<file path="src/rtl/pipe_pkg.sv">
// Shared definitions for the elastic pipeline-stage registers.
package pipe_pkg;

  typedef enum logic [1:0] {
    EMPTY = 2'd0,
    ONE   = 2'd1,
    FULL  = 2'd2
  } state_t;

  localparam int CTRL_W_DEF    = 20;
  localparam int DATA_W_IFID   = 64;   // instruction + PC
  localparam int DATA_W_IDEX   = 133;  // operands, immediate, RegDst, PC, shift
  localparam int DATA_W_EXMEM  = 101;  // ALU result, store data, RegDst, PC
  localparam int DATA_W_MEMWB  = 133;  // ReadData, ADDR, RegDst, PC, SHIFT

  // Occupancy encoded by each state.
  function automatic logic [1:0] state_count(input state_t s);
    logic [1:0] c;
    case (s)
      EMPTY:   c = 2'd0;
      ONE:     c = 2'd1;
      FULL:    c = 2'd2;
      default: c = 2'd0;
    endcase
    return c;
  endfunction

endpackage

</file>
<file path="src/rtl/pipe_entry_reg.sv">
// One pipeline entry: control bundle plus payload, with load and
// control-only clear (a cleared control bundle reads as a NOP).
module pipe_entry_reg
  import pipe_pkg::*;
#(
  parameter int CTRL_W = CTRL_W_DEF,
  parameter int DATA_W = DATA_W_MEMWB
) (
  input  logic              clk,
  input  logic              rst_n,
  input  logic              load,
  input  logic              clr_ctrl,
  input  logic [CTRL_W-1:0] d_ctrl,
  input  logic [DATA_W-1:0] d_data,
  output logic [CTRL_W-1:0] q_ctrl,
  output logic [DATA_W-1:0] q_data
);

  logic [CTRL_W-1:0] ctrl_r;
  logic [DATA_W-1:0] data_r;

  // Entry storage; clear wins over load so a kill can never be overwritten.
  always_ff @(posedge clk or negedge rst_n) begin
    if (!rst_n) begin
      ctrl_r <= {CTRL_W{1'b0}};
      data_r <= {DATA_W{1'b0}};
    end else if (clr_ctrl) begin
      ctrl_r <= {CTRL_W{1'b0}};
    end else if (load) begin
      ctrl_r <= d_ctrl;
      data_r <= d_data;
    end
  end

  assign q_ctrl = ctrl_r;
  assign q_data = data_r;

endmodule

</file>
<file path="src/rtl/pipe_skid_stage.sv">
// Elastic pipeline stage: valid/ready handshake with a two-entry skid
// buffer, synchronous flush and bubble (zero-control) insertion.
// The head entry always lives in the main register; the skid register
// holds the second entry only while FULL.
module pipe_skid_stage
  import pipe_pkg::*;
#(
  parameter int CTRL_W      = CTRL_W_DEF,
  parameter int DATA_W      = DATA_W_MEMWB,
  parameter bit ZERO_BUBBLE = 1'b1
) (
  input  logic              CLK,
  input  logic              RESET_N,
  input  logic              I_VALID,
  output logic              O_READY,
  input  logic [CTRL_W-1:0] I_CTRL,
  input  logic [DATA_W-1:0] I_DATA,
  input  logic              I_FLUSH,
  output logic              O_VALID,
  input  logic              I_READY,
  output logic [CTRL_W-1:0] O_CTRL,
  output logic [DATA_W-1:0] O_DATA,
  output logic [1:0]        O_COUNT
);

  state_t            state_r;
  state_t            next_state_s;
  logic              ready_s;
  logic              valid_s;
  logic              push_s;
  logic              pop_s;
  logic              main_load_s;
  logic              main_from_skid_s;
  logic              skid_load_s;
  logic              clr_ctrl_s;
  logic [CTRL_W-1:0] main_d_ctrl_s;
  logic [DATA_W-1:0] main_d_data_s;
  logic [CTRL_W-1:0] main_ctrl_s;
  logic [DATA_W-1:0] main_data_s;
  logic [CTRL_W-1:0] skid_ctrl_s;
  logic [DATA_W-1:0] skid_data_s;

  // Handshake flags come from the state register only, so O_READY has
  // no combinational path from I_READY.
  assign ready_s = (state_r != FULL);
  assign valid_s = (state_r != EMPTY);
  assign push_s  = I_VALID & ready_s;
  assign pop_s   = valid_s & I_READY;

  // State register.
  always_ff @(posedge CLK or negedge RESET_N) begin
    if (!RESET_N) begin
      state_r <= EMPTY;
    end else begin
      state_r <= next_state_s;
    end
  end

  // Next-state and register load decode; flush overrides push and pop.
  always_comb begin
    next_state_s     = state_r;
    main_load_s      = 1'b0;
    main_from_skid_s = 1'b0;
    skid_load_s      = 1'b0;
    clr_ctrl_s       = 1'b0;
    if (I_FLUSH) begin
      next_state_s = EMPTY;
      clr_ctrl_s   = 1'b1;
    end else begin
      case (state_r)
        EMPTY: begin
          if (push_s) begin
            main_load_s  = 1'b1;
            next_state_s = ONE;
          end else begin
            next_state_s = EMPTY;
          end
        end
        ONE: begin
          if (push_s && pop_s) begin
            main_load_s  = 1'b1;
            next_state_s = ONE;
          end else if (push_s) begin
            skid_load_s  = 1'b1;
            next_state_s = FULL;
          end else if (pop_s) begin
            next_state_s = EMPTY;
          end else begin
            next_state_s = ONE;
          end
        end
        FULL: begin
          if (pop_s) begin
            main_load_s      = 1'b1;
            main_from_skid_s = 1'b1;
            next_state_s     = ONE;
          end else begin
            next_state_s = FULL;
          end
        end
        default: begin
          next_state_s = EMPTY;
          clr_ctrl_s   = 1'b1;
        end
      endcase
    end
  end

  // Main register source: the skid entry when draining FULL, else the input.
  always_comb begin
    main_d_ctrl_s = I_CTRL;
    main_d_data_s = I_DATA;
    if (main_from_skid_s) begin
      main_d_ctrl_s = skid_ctrl_s;
      main_d_data_s = skid_data_s;
    end else begin
      main_d_ctrl_s = I_CTRL;
      main_d_data_s = I_DATA;
    end
  end

  pipe_entry_reg #(.CTRL_W(CTRL_W), .DATA_W(DATA_W)) u_main (
    .clk      (CLK),
    .rst_n    (RESET_N),
    .load     (main_load_s),
    .clr_ctrl (clr_ctrl_s),
    .d_ctrl   (main_d_ctrl_s),
    .d_data   (main_d_data_s),
    .q_ctrl   (main_ctrl_s),
    .q_data   (main_data_s)
  );

  pipe_entry_reg #(.CTRL_W(CTRL_W), .DATA_W(DATA_W)) u_skid (
    .clk      (CLK),
    .rst_n    (RESET_N),
    .load     (skid_load_s),
    .clr_ctrl (clr_ctrl_s),
    .d_ctrl   (I_CTRL),
    .d_data   (I_DATA),
    .q_ctrl   (skid_ctrl_s),
    .q_data   (skid_data_s)
  );

  assign O_READY = ready_s;
  assign O_VALID = valid_s;
  assign O_COUNT = state_count(state_r);
  assign O_DATA  = main_data_s;
  assign O_CTRL  = (ZERO_BUBBLE && !valid_s) ? {CTRL_W{1'b0}} : main_ctrl_s;

endmodule

</file>
<file path="config.mk">
export PLATFORM = asap7
export DESIGN_NAME = pipe_skid_stage
export DESIGN_NICKNAME = d
export VERILOG_FILES = /design/src/rtl/pipe_pkg.sv /design/src/rtl/pipe_entry_reg.sv /design/src/rtl/pipe_skid_stage.sv
export SDC_FILE = /design/constraint.sdc
export NUM_CORES = 1
export LEC_CHECK = 0
export ABC_CLOCK_PERIOD_IN_PS = 200
export BUFFER_PORTS_ARGS = -buffer_cell BUFx2_ASAP7_75t_R
export CAP_MARGIN = 40
export CORE_MARGIN = 2
export CORE_UTILIZATION = 47
export CORNER = BC
export CTS_CLUSTER_SIZE = 28
export DETAILED_ROUTE_END_ITERATION = 10
export PLACE_DENSITY = 0.8
export REMOVE_ABC_BUFFERS = 1
export SYNTH_ARGS = -nofsm -noshare
export SYNTH_HDL_FRONTEND = slang
export SYNTH_SLANG_ARGS = --single-unit
</file>
<file path="constraint.sdc">
# times in ps, capacitances in fF
create_clock -name CLK -period 200 [get_ports CLK]
set_clock_uncertainty 10 [all_clocks]
set_input_delay 20 -clock CLK [delete_from_list [all_inputs] [get_ports CLK]]
set_output_delay 20 -clock CLK [all_outputs]
set_load 1 [all_outputs]
</file>
==> results of run 1 <==
-- stage by stage --
step | hold WS (ps) | utilization (%) | instance area (um2) | setup WS (ps) | setup TNS (ps)
floorplan | -6.90 | - | 236 | -619 | -162365
global placement | 17.8 | 56.7 | 281 | -10.7 | -1039
detailed placement | 17.8 | 56.7 | 281 | -12.4 | -1587
CTS | -23.0 | 68.6 | 340 | -36.6 | -5601
global route | -0.158 | 72.9 | 361 | -44.8 | -10747
finish | 1.05 | 72.9 | 361 | -38.9 | -9219
-- worst max-delay path by stage --
stage | from | to | slack (ps) | cells past startpoint
2_1_floorplan | state_r[0] | u_main.q_data[0] | -619 | 4
3_3_place_gp | state_r[0] | u_main.q_data[85] | -11 | 6
3_5_place_dp | state_r[0] | u_main.q_data[63] | -12 | 6
4_1_cts | state_r[1] | O_READY | -37 | 7
5_1_grt | state_r[1] | O_CTRL[19] | -45 | 6
6_report | state_r[1] | u_main.q_data[117] | -39 | 8
-- synthesized netlist by cell type (22+ instances only) --
master / count
AND2x2: 135
AND5x1: 133
AO21x1: 402
BUFx2: 126
BUFx3: 30
DFFASRHQNx1: 308
INVx1: 289
NAND2x1: 22
NOR2x1: 22
OA211x2: 41
OA21x2: 138
OR3x1: 22
OR4x1: 22
-- cells in the final DEF (no fill, tap or decap), types with 5 or more instances in the layout --
cell type | synthesis | routed
NOR2x1 | 22 | 9
OA21x2 | 138 | 138
BUFx6f | 10 | 95
BUFx3 | 30 | 73
NOR2x2 | 0 | 13
TIEHIx1 | 1 | 308
BUFx4f | 9 | 9
AND5x1 | 133 | 130
DFFASRHQNx1 | 308 | 308
NAND2x1 | 22 | 20
BUFx2 | 126 | 929
BUFx12 | 0 | 5
OR3x1 | 22 | 22
BUFx16f | 0 | 16
OA211x2 | 41 | 41
OR4x1 | 22 | 20
INVx1 | 289 | 289
OAI22x1 | 20 | 20
AND2x2 | 135 | 133
BUFx12f | 0 | 78
AO21x1 | 402 | 399
BUFx8 | 0 | 6
-- per-layer routing --
| metal | up-vias | global-route usage, % |
|---|---|---|
| M7 | - | 0 |
| M6 | 0 | 0 |
| M5 | 2 | 3.37 |
| M4 | 404 | 4.04 |
| M3 | 2933 | 27.9 |
| M2 | 12642 | 26.7 |
| M1 | 8263 | - |
-- worst register-to-register path, stage delays in order, from the launching register on --
cell and delay (ps):
DFFASRHQNx1 44, BUFx3 19, BUFx6f 13, BUFx6f 12, OR4x2 40, BUFx12f 21, BUFx12f 38, AO21x1 17
OA21x2 17
-- registers in the layout, summed over array words and instances (netlist names) --
name and count:
u_skid.q_ctrl 20, u_skid.q_data 133, state_r 2, u_main.q_data 133, u_main.q_ctrl 20
-- what timing repair did --
action | 4_1_cts | 5_1_grt
hold endpoints to repair | 616 | 113
cloned | 29 | 34
setup buffers | 21 | 27
endpoints found under the setup margin | 331 | 331
pin swaps | 25 | 201
resized for setup | 170 | 144
hold buffers | 516 | 117
-- logic make-up after synthesis --
family                 share of synthesized area (%)
and+or+nand+nor                                 15.2
buffers and inverters                           11.5
other                                         0.0185
AOI/OAI and AO/OA                               24.0
DFF                                             49.2
-- power breakdown --
part,internal (mW),total (mW),switching [mW]
clock network,1.05,1.91,0.862
registers,2.58,2.75,0.174
logic,1.51,2.74,1.23
total,5.14,7.40,2.26
-- area by class of cell --
class,count,area [um2]
clock buffer,28,7.42
clock inverter,4,0.583
fill,1688,134
inverter,293,13.0
multi-input combinational,964,94.9
sequential,308,117
tap,164,4.78
tie,308,13.5
timing repair buffer,1186,110
==> impl_metrics.json, run 1 <==
{
  "synth_area_um2": 237,
  "path_delay_family": "buffers and inverters",
  "m2_length_um": 2320,
  "netlist_instances": 1741,
  "antenna_left": 0,
  "maxCapViolCount": 0,
  "syn2layout_area_growth_pct": 52.1,
  "vdd_drop_max_mv": 11.0,
  "rsz0062_at_grt": "true",
  "die_x_um": 26.5,
  "clk_latency_ps": 70,
  "ys.flop_type": "DFFASRHQNx1",
  "first_iter_violations": 652,
  "maxSlewViolCount": 0,
  "avgViaCountPerCell": 7.45,
  "rr_endpoint": "u_main.q_data[117]",
  "start_util_pct": 47.9,
  "cp_num_buf_inv": 5,
  "place_inst": 2489,
  "async_flop_share_pct": 100,
  "status": "finished, violations left",
  "global_route.usage.total_pct": 12.8,
  "slew_headroom_pct": 45.9,
  "cp-end-kind": "register",
  "yosysSeqAreaShare_pct": 49.2,
  "clock.fmax_ghz": 4.19,
  "p_leak_nw": 210,
  "hold_class": "primary input to register",
  "setup_viol": 332,
  "clockBufferDepth": 3,
  "num_io_pins": 315,
  "fin_cells": 3255,
  "drive_above_1_share_pct": 50.7,
  "diodes": 0,
  "critPathMaxFanout": 8,
  "yosys_warnings": 1,
  "finalHoldViolations": 0,
  "violations": "negative setup slack",
  "total_power_mw": 7.40,
  "crit_required_ps": 252,
  "hp-start": "I_DATA[42]",
  "rrSetupSlack_ps": -39,
  "crit_path_start_kind": "register",
  "arrival_ps": 290,
  "tightestPinTransition_ps": 173,
  "cpMaxStageDelayCell": "DFFASRHQNx1",
  "r2r-start": "state_r[1]",
  "wire_per_inst_um": 2.67,
  "numClockSinks": 308,
  "yosysUniqueCellTypes": 24,
  "root_buffer": "BUFx8",
  "dr.pass1.iters": 6,
  "syn_avg_cell_area_um2": 0.136,
  "min_period_over_period_pct": 119,
  "layout.nets": 3237,
  "cellPowerDensity_mw_per_mm2": 20500,
  "fin_crit_ps": 239,
  "dp_hpwl_um": 4690,
  "die_area_um2": 700,
  "crit_type": "register to register",
  "die_y_um": 26.5,
  "grt_pass1_wl_um": 11700,
  "htree_num_levels": 1,
  "cts_tree": "done",
  "synth_top_area_share_pct": 49.2,
  "synth_top_area_cell": "DFFASRHQNx1",
  "reg2reg_depth": 8,
  "worstHoldPathCells": 6,
  "crit_chain": "BUFx3, BUFx6f, BUFx6f, OR4x2, BUFx12f, BUFx12f, AO21x1, OA21x2",
  "num_rows": 82,
  "slowest_delay_ps": 44,
  "wirelength_um": 8680,
  "hold_end": "u_skid.q_data[42]",
  "vias": 24244,
  "grt_max_degree": 42,
  "grt_pass1_vias": 20990,
  "place_congestion": 0.570,
  "clk_pin_slew_ps": 15,
  "wl_m4_um": 1470,
  "portBuffers": 314,
  "synth-seq-cells": 308,
  "m3_length_um": 4470,
  "cts_inserted_buffers": 18,
  "setup_slack_ps": -38.9,
  "synth_area_leaders": "DFFASRHQNx1, AO21x1, AND5x1",
  "core_area_um2": 495,
  "drc": 0,
  "gr-total-overflow": 0
}
Note: power is estimated with default switching activity, not from simulation.
==> run 2: changes to the inputs <==
CORE_UTILIZATION = 42   (was 47)
PLACE_DENSITY = 0.73   (was 0.8)
==> impl_metrics.json, run 2 (same netlist as run 1, synthesis figures left out) <==
{
  "status": "finished, violations left",
  "violations": "negative setup slack",
  "setup_viol": 329,
  "avgViaCountPerCell": 7.24,
  "core_area_um2": 557,
  "grt_max_degree": 87,
  "place_congestion": 0.583,
  "m3_length_um": 4320,
  "total_power_mw": 7.59,
  "clk_latency_ps": 68,
  "p_leak_nw": 214,
  "min_period_over_period_pct": 118,
  "hold_class": "primary input to register",
  "dp_hpwl_um": 4680,
  "num_io_pins": 315,
  "drc": 0,
  "holdWs_ps": 0.209,
  "clk_pin_slew_ps": 19,
  "crit_start": "state_r[1]",
  "vias": 23557,
  "grt_pass1_wl_um": 11800,
  "crit_path_start_kind": "register",
  "die_y_um": 27.8,
  "htree_num_levels": 1,
  "grt_pass1_vias": 20730,
  "first_iter_violations": 754,
  "hp-start": "I_DATA[16]",
  "clock.fmax_ghz": 4.25,
  "numClockSinks": 308,
  "cts_tree": "done",
  "tightestPinTransition_ps": 179,
  "global_route.usage.total_pct": 11.8,
  "critPathMaxFanout": 20,
  "final.setup.tns_ps": -7526,
  "die_area_um2": 771,
  "clockBufferDepth": 3,
  "finalHoldViolations": 0,
  "dr.pass1.iters": 4,
  "portBuffers": 314,
  "die_x_um": 27.8,
  "cp-end-kind": "register",
  "fin_util_pct": 65.4,
  "reg2reg_depth": 8,
  "maxCapViolCount": 0,
  "maxSlewViolCount": 0,
  "fin_crit_ps": 235,
  "fin_cells": 3252,
  "worstHoldPathCells": 6,
  "wire_per_inst_um": 2.58,
  "crit_type": "register to register",
  "root_buffer": "BUFx8",
  "layout_commonest_cell": "BUFx2",
  "m2_length_um": 2440,
  "slew_headroom_pct": 44.2,
  "layout_common_cells": "BUFx2, AO21x1, DFFASRHQNx1, TIEHIx1, INVx1",
  "gr-total-overflow": 0,
  "drive_above_1_share_pct": 50.7,
  "rsz0062_at_grt": "true",
  "setup_slack_ps": -35.4,
  "cellPowerDensity_mw_per_mm2": 20900,
  "diodes": 0,
  "layout.nets": 3224,
  "wl_m4_um": 1260,
  "wirelength_um": 8390,
  "top_layer": "M7",
  "start_util_pct": 42.6,
  "vdd_drop_max_mv": 8.30,
  "antenna_left": 0,
  "num_rows": 87,
  "syn2layout_area_growth_pct": 53.5,
  "crit_required_ps": 243,
  "arrival_ps": 278,
  "r2r-start": "state_r[1]",
  "place_inst": 2491,
  "cts_inserted_buffers": 18
}
-- run 2: timing repair --
item	4_1_cts	5_1_grt
gates cloned	48	6
setup endpoints to repair	308	331
hold endpoints to repair	616	134
gates resized for setup	351	79
pin swaps	80	28
setup buffers	18	5
hold buffers	521	136
-- run 2: critical path: stages, from the launching register on --
cell,delay [ps]
DFFASRHQNx1,43
BUFx3,19
BUFx6f,13
OA211x2,24
AO21x2,23
NAND2x2,19
BUFx6f,21
BUFx12f,16
OA21x2,21
-- run 2: final cells by class --
class	count	area, um2
fillers	2168	193
flip-flops and latches	308	117
repair buffers	1173	105
multi-input cells	964	103
tie cells	308	13.5
inverters	293	13.0
clock buffers	27	7.13
well taps	174	5.07
clock inverters	5	0.656
-- run 2: path summary, 6_finish.rpt --
kind | endpoint | slack, ps
max | u_main.q_data[110] | -35
min | u_skid.q_data[16] | 0.2
max reg2reg | u_main.q_data[110] | -35
min reg2reg | u_main.q_ctrl[7] | 29
max in group asynchronous | u_skid.q_data[21] | 55
min in group asynchronous | u_main.q_data[100] | 5
-- run 2: metal layers --
metal  vias to the layer above  track usage (%)
M2                       12442             25.9
M6                           4          0.00797
M3                        2542             25.3
M7                           -           0.0508
M4                         327             3.46
M1                        8238                -
M5                           4             2.58
-- run 2: metrics by stage --
| step | instance area (um2) | setup WS [ps] |
|---|---|---|
| 3_5_place_dp | 280 | -9.83 |
| 4_1_cts | 350 | -32.7 |
| 3_3_place_gp | 280 | -7.40 |
| 5_1_grt | 364 | -41.1 |
| 6_report | 364 | -35.4 |
| 2_1_floorplan | 236 | -619 |
-- run 2: power breakdown --
| part | switching [mW] | internal [mW] | total (mW) |
|---|---|---|---|
| clock network | 0.876 | 1.01 | 1.89 |
| registers | 0.168 | 2.58 | 2.74 |
| logic | 1.26 | 1.70 | 2.96 |
==> run 3: changes to the inputs <==
MAX_ROUTING_LAYER = M5   (was not set)
==> impl_metrics.json, run 3 (same netlist as run 1, synthesis figures left out) <==
{
  "status": "finished, violations left",
  "violations": "negative hold slack, negative setup slack",
  "wl_m4_um": 1140,
  "maxCapViolCount": 0,
  "htree_num_levels": 1,
  "finalHoldViolations": 1,
  "diodes": 0,
  "p_leak_nw": 186,
  "crit_start": "state_r[1]",
  "tightestPinTransition_ps": 186,
  "fin_area_um2": 344,
  "start_util_pct": 42.6,
  "global_route.usage.total_pct": 14.5,
  "numClockSinks": 308,
  "gr-total-overflow": 0,
  "cts_tree": "done",
  "crit_required_ps": 170,
  "place_inst": 2488,
  "holdWs_ps": -0.802,
  "maxSlewViolCount": 0,
  "setup_viol": 331,
  "drc": 0,
  "vias": 23009,
  "first_iter_violations": 738,
  "place_congestion": 0.621,
  "num_io_pins": 315,
  "die_y_um": 27.8,
  "dr.pass1.iters": 4,
  "syn2layout_area_growth_pct": 45.1,
  "worstSetupEndpoint": "O_CTRL[18]",
  "rr_endpoint": "u_main.q_data[29]",
  "clk_pin_slew_ps": 15,
  "grt_pass1_vias": 20262,
  "fin_crit_ps": 244,
  "reg2reg_depth": 9,
  "m3_length_um": 3990,
  "setup_slack_ps": -44.3,
  "multi_input_area_um2": 93.6,
  "arrival_ps": 214,
  "min_period_over_period_pct": 122,
  "antenna_left": 0,
  "core_area_um2": 557,
  "fin_cells": 3211,
  "cp-end-kind": "output port",
  "layout_commonest_cell": "BUFx2",
  "vdd_drop_max_mv": 8.40,
  "hold_class": "primary input to register",
  "fillers": 2289,
  "crit_type": "register to output port",
  "layout_common_cells": "BUFx2, AO21x1, DFFASRHQNx1, TIEHIx1, INVx1",
  "layout.area.seq_um2": 117,
  "dp_slack_ps": -10.4,
  "r2r-start": "state_r[1]",
  "cellPowerDensity_mw_per_mm2": 20500,
  "clockBufferDepth": 3,
  "rrSetupSlack_ps": -42,
  "die_area_um2": 771,
  "die_x_um": 27.8,
  "grt_max_degree": 53,
  "grt_pass1_wl_um": 11100,
  "num_rows": 87,
  "rsz0062_at_grt": "true",
  "root_buffer": "BUFx8",
  "crit_path_start_kind": "register",
  "slew_headroom_pct": 41.8,
  "cts_inserted_buffers": 18,
  "portBuffers": 314,
  "clock.fmax_ghz": 4.09,
  "critPathMaxFanout": 11,
  "layout.nets": 3184,
  "wirelength_um": 7840,
  "dp_hpwl_um": 4620,
  "wire_per_inst_um": 2.44,
  "drive_above_1_share_pct": 49.3,
  "m2_length_um": 2360,
  "avgViaCountPerCell": 7.17,
  "place_area_um2": 280,
  "clk_latency_ps": 69
}
run 3: worst min path at each step:
stage | startpoint | slack (ps) | endpoint | cells past startpoint
3_5_place_dp | RESET_N | 13 | u_skid.q_data[119] | 1
6_report | I_VALID | -0.8 | state_r[0] | 6
4_1_cts | I_DATA[13] | -24 | u_skid.q_data[13] | 4
5_1_grt | I_CTRL[15] | 0.2 | u_skid.q_ctrl[15] | 5
3_3_place_gp | RESET_N | 14 | u_skid.q_data[119] | 1
2_1_floorplan | RESET_N | -7 | state_r[0] | 0
run 3: critical path, cell delays in order (launching register included):
cell,delay [ps]
DFFASRHQNx1,51
BUFx3,21
BUFx12f,13
AND2x4,16
BUFx12f,14
NOR2x1,10
BUFx2,15
run 3: area by class of cell:
cell class              count  area share (%)
inverters                 293            3.76
clock buffers              27            1.97
multi-input cells         964            27.2
repair buffers           1133            27.6
well taps                 174            1.48
tie cells                 308            3.92
clock inverters             4          0.0848
flip-flops and latches    308            33.9
run 3: layer usage:
layer  global-route usage, %  share of wire [%]
M2                      24.2                 30
M3                      23.9                 51
M4                      3.18                 15
M5                      2.73                4.5
M6                         -                  0
M7                         -                  0
run 3: power breakdown:
group,internal [mW],switching [mW]
clock network,0.945,0.839
logic,1.40,1.15
registers,2.58,0.160
total,4.92,2.14
run 3: repair_timing:
item	4_1_cts	5_1_grt
endpoints found under the setup margin	284	332
endpoints found under the hold margin	601	147
setup buffers	10	0
pin swaps	3	6
gates resized for setup	102	24
gates cloned	22	3
hold buffers	512	145
run 3: metrics by stage:
stage	total power [mW]	hold WS, ps	utilization (%)	setup TNS, ps
CTS	6.93	-24.1	59.6	-8832
finish	7.07	-0.802	61.8	-8501
floorplan	4.29	-6.90	-	-162365
global route	7.23	0.173	61.8	-10091
detailed placement	4.94	13.3	50.3	-1054
global placement	4.91	13.7	50.3	-555
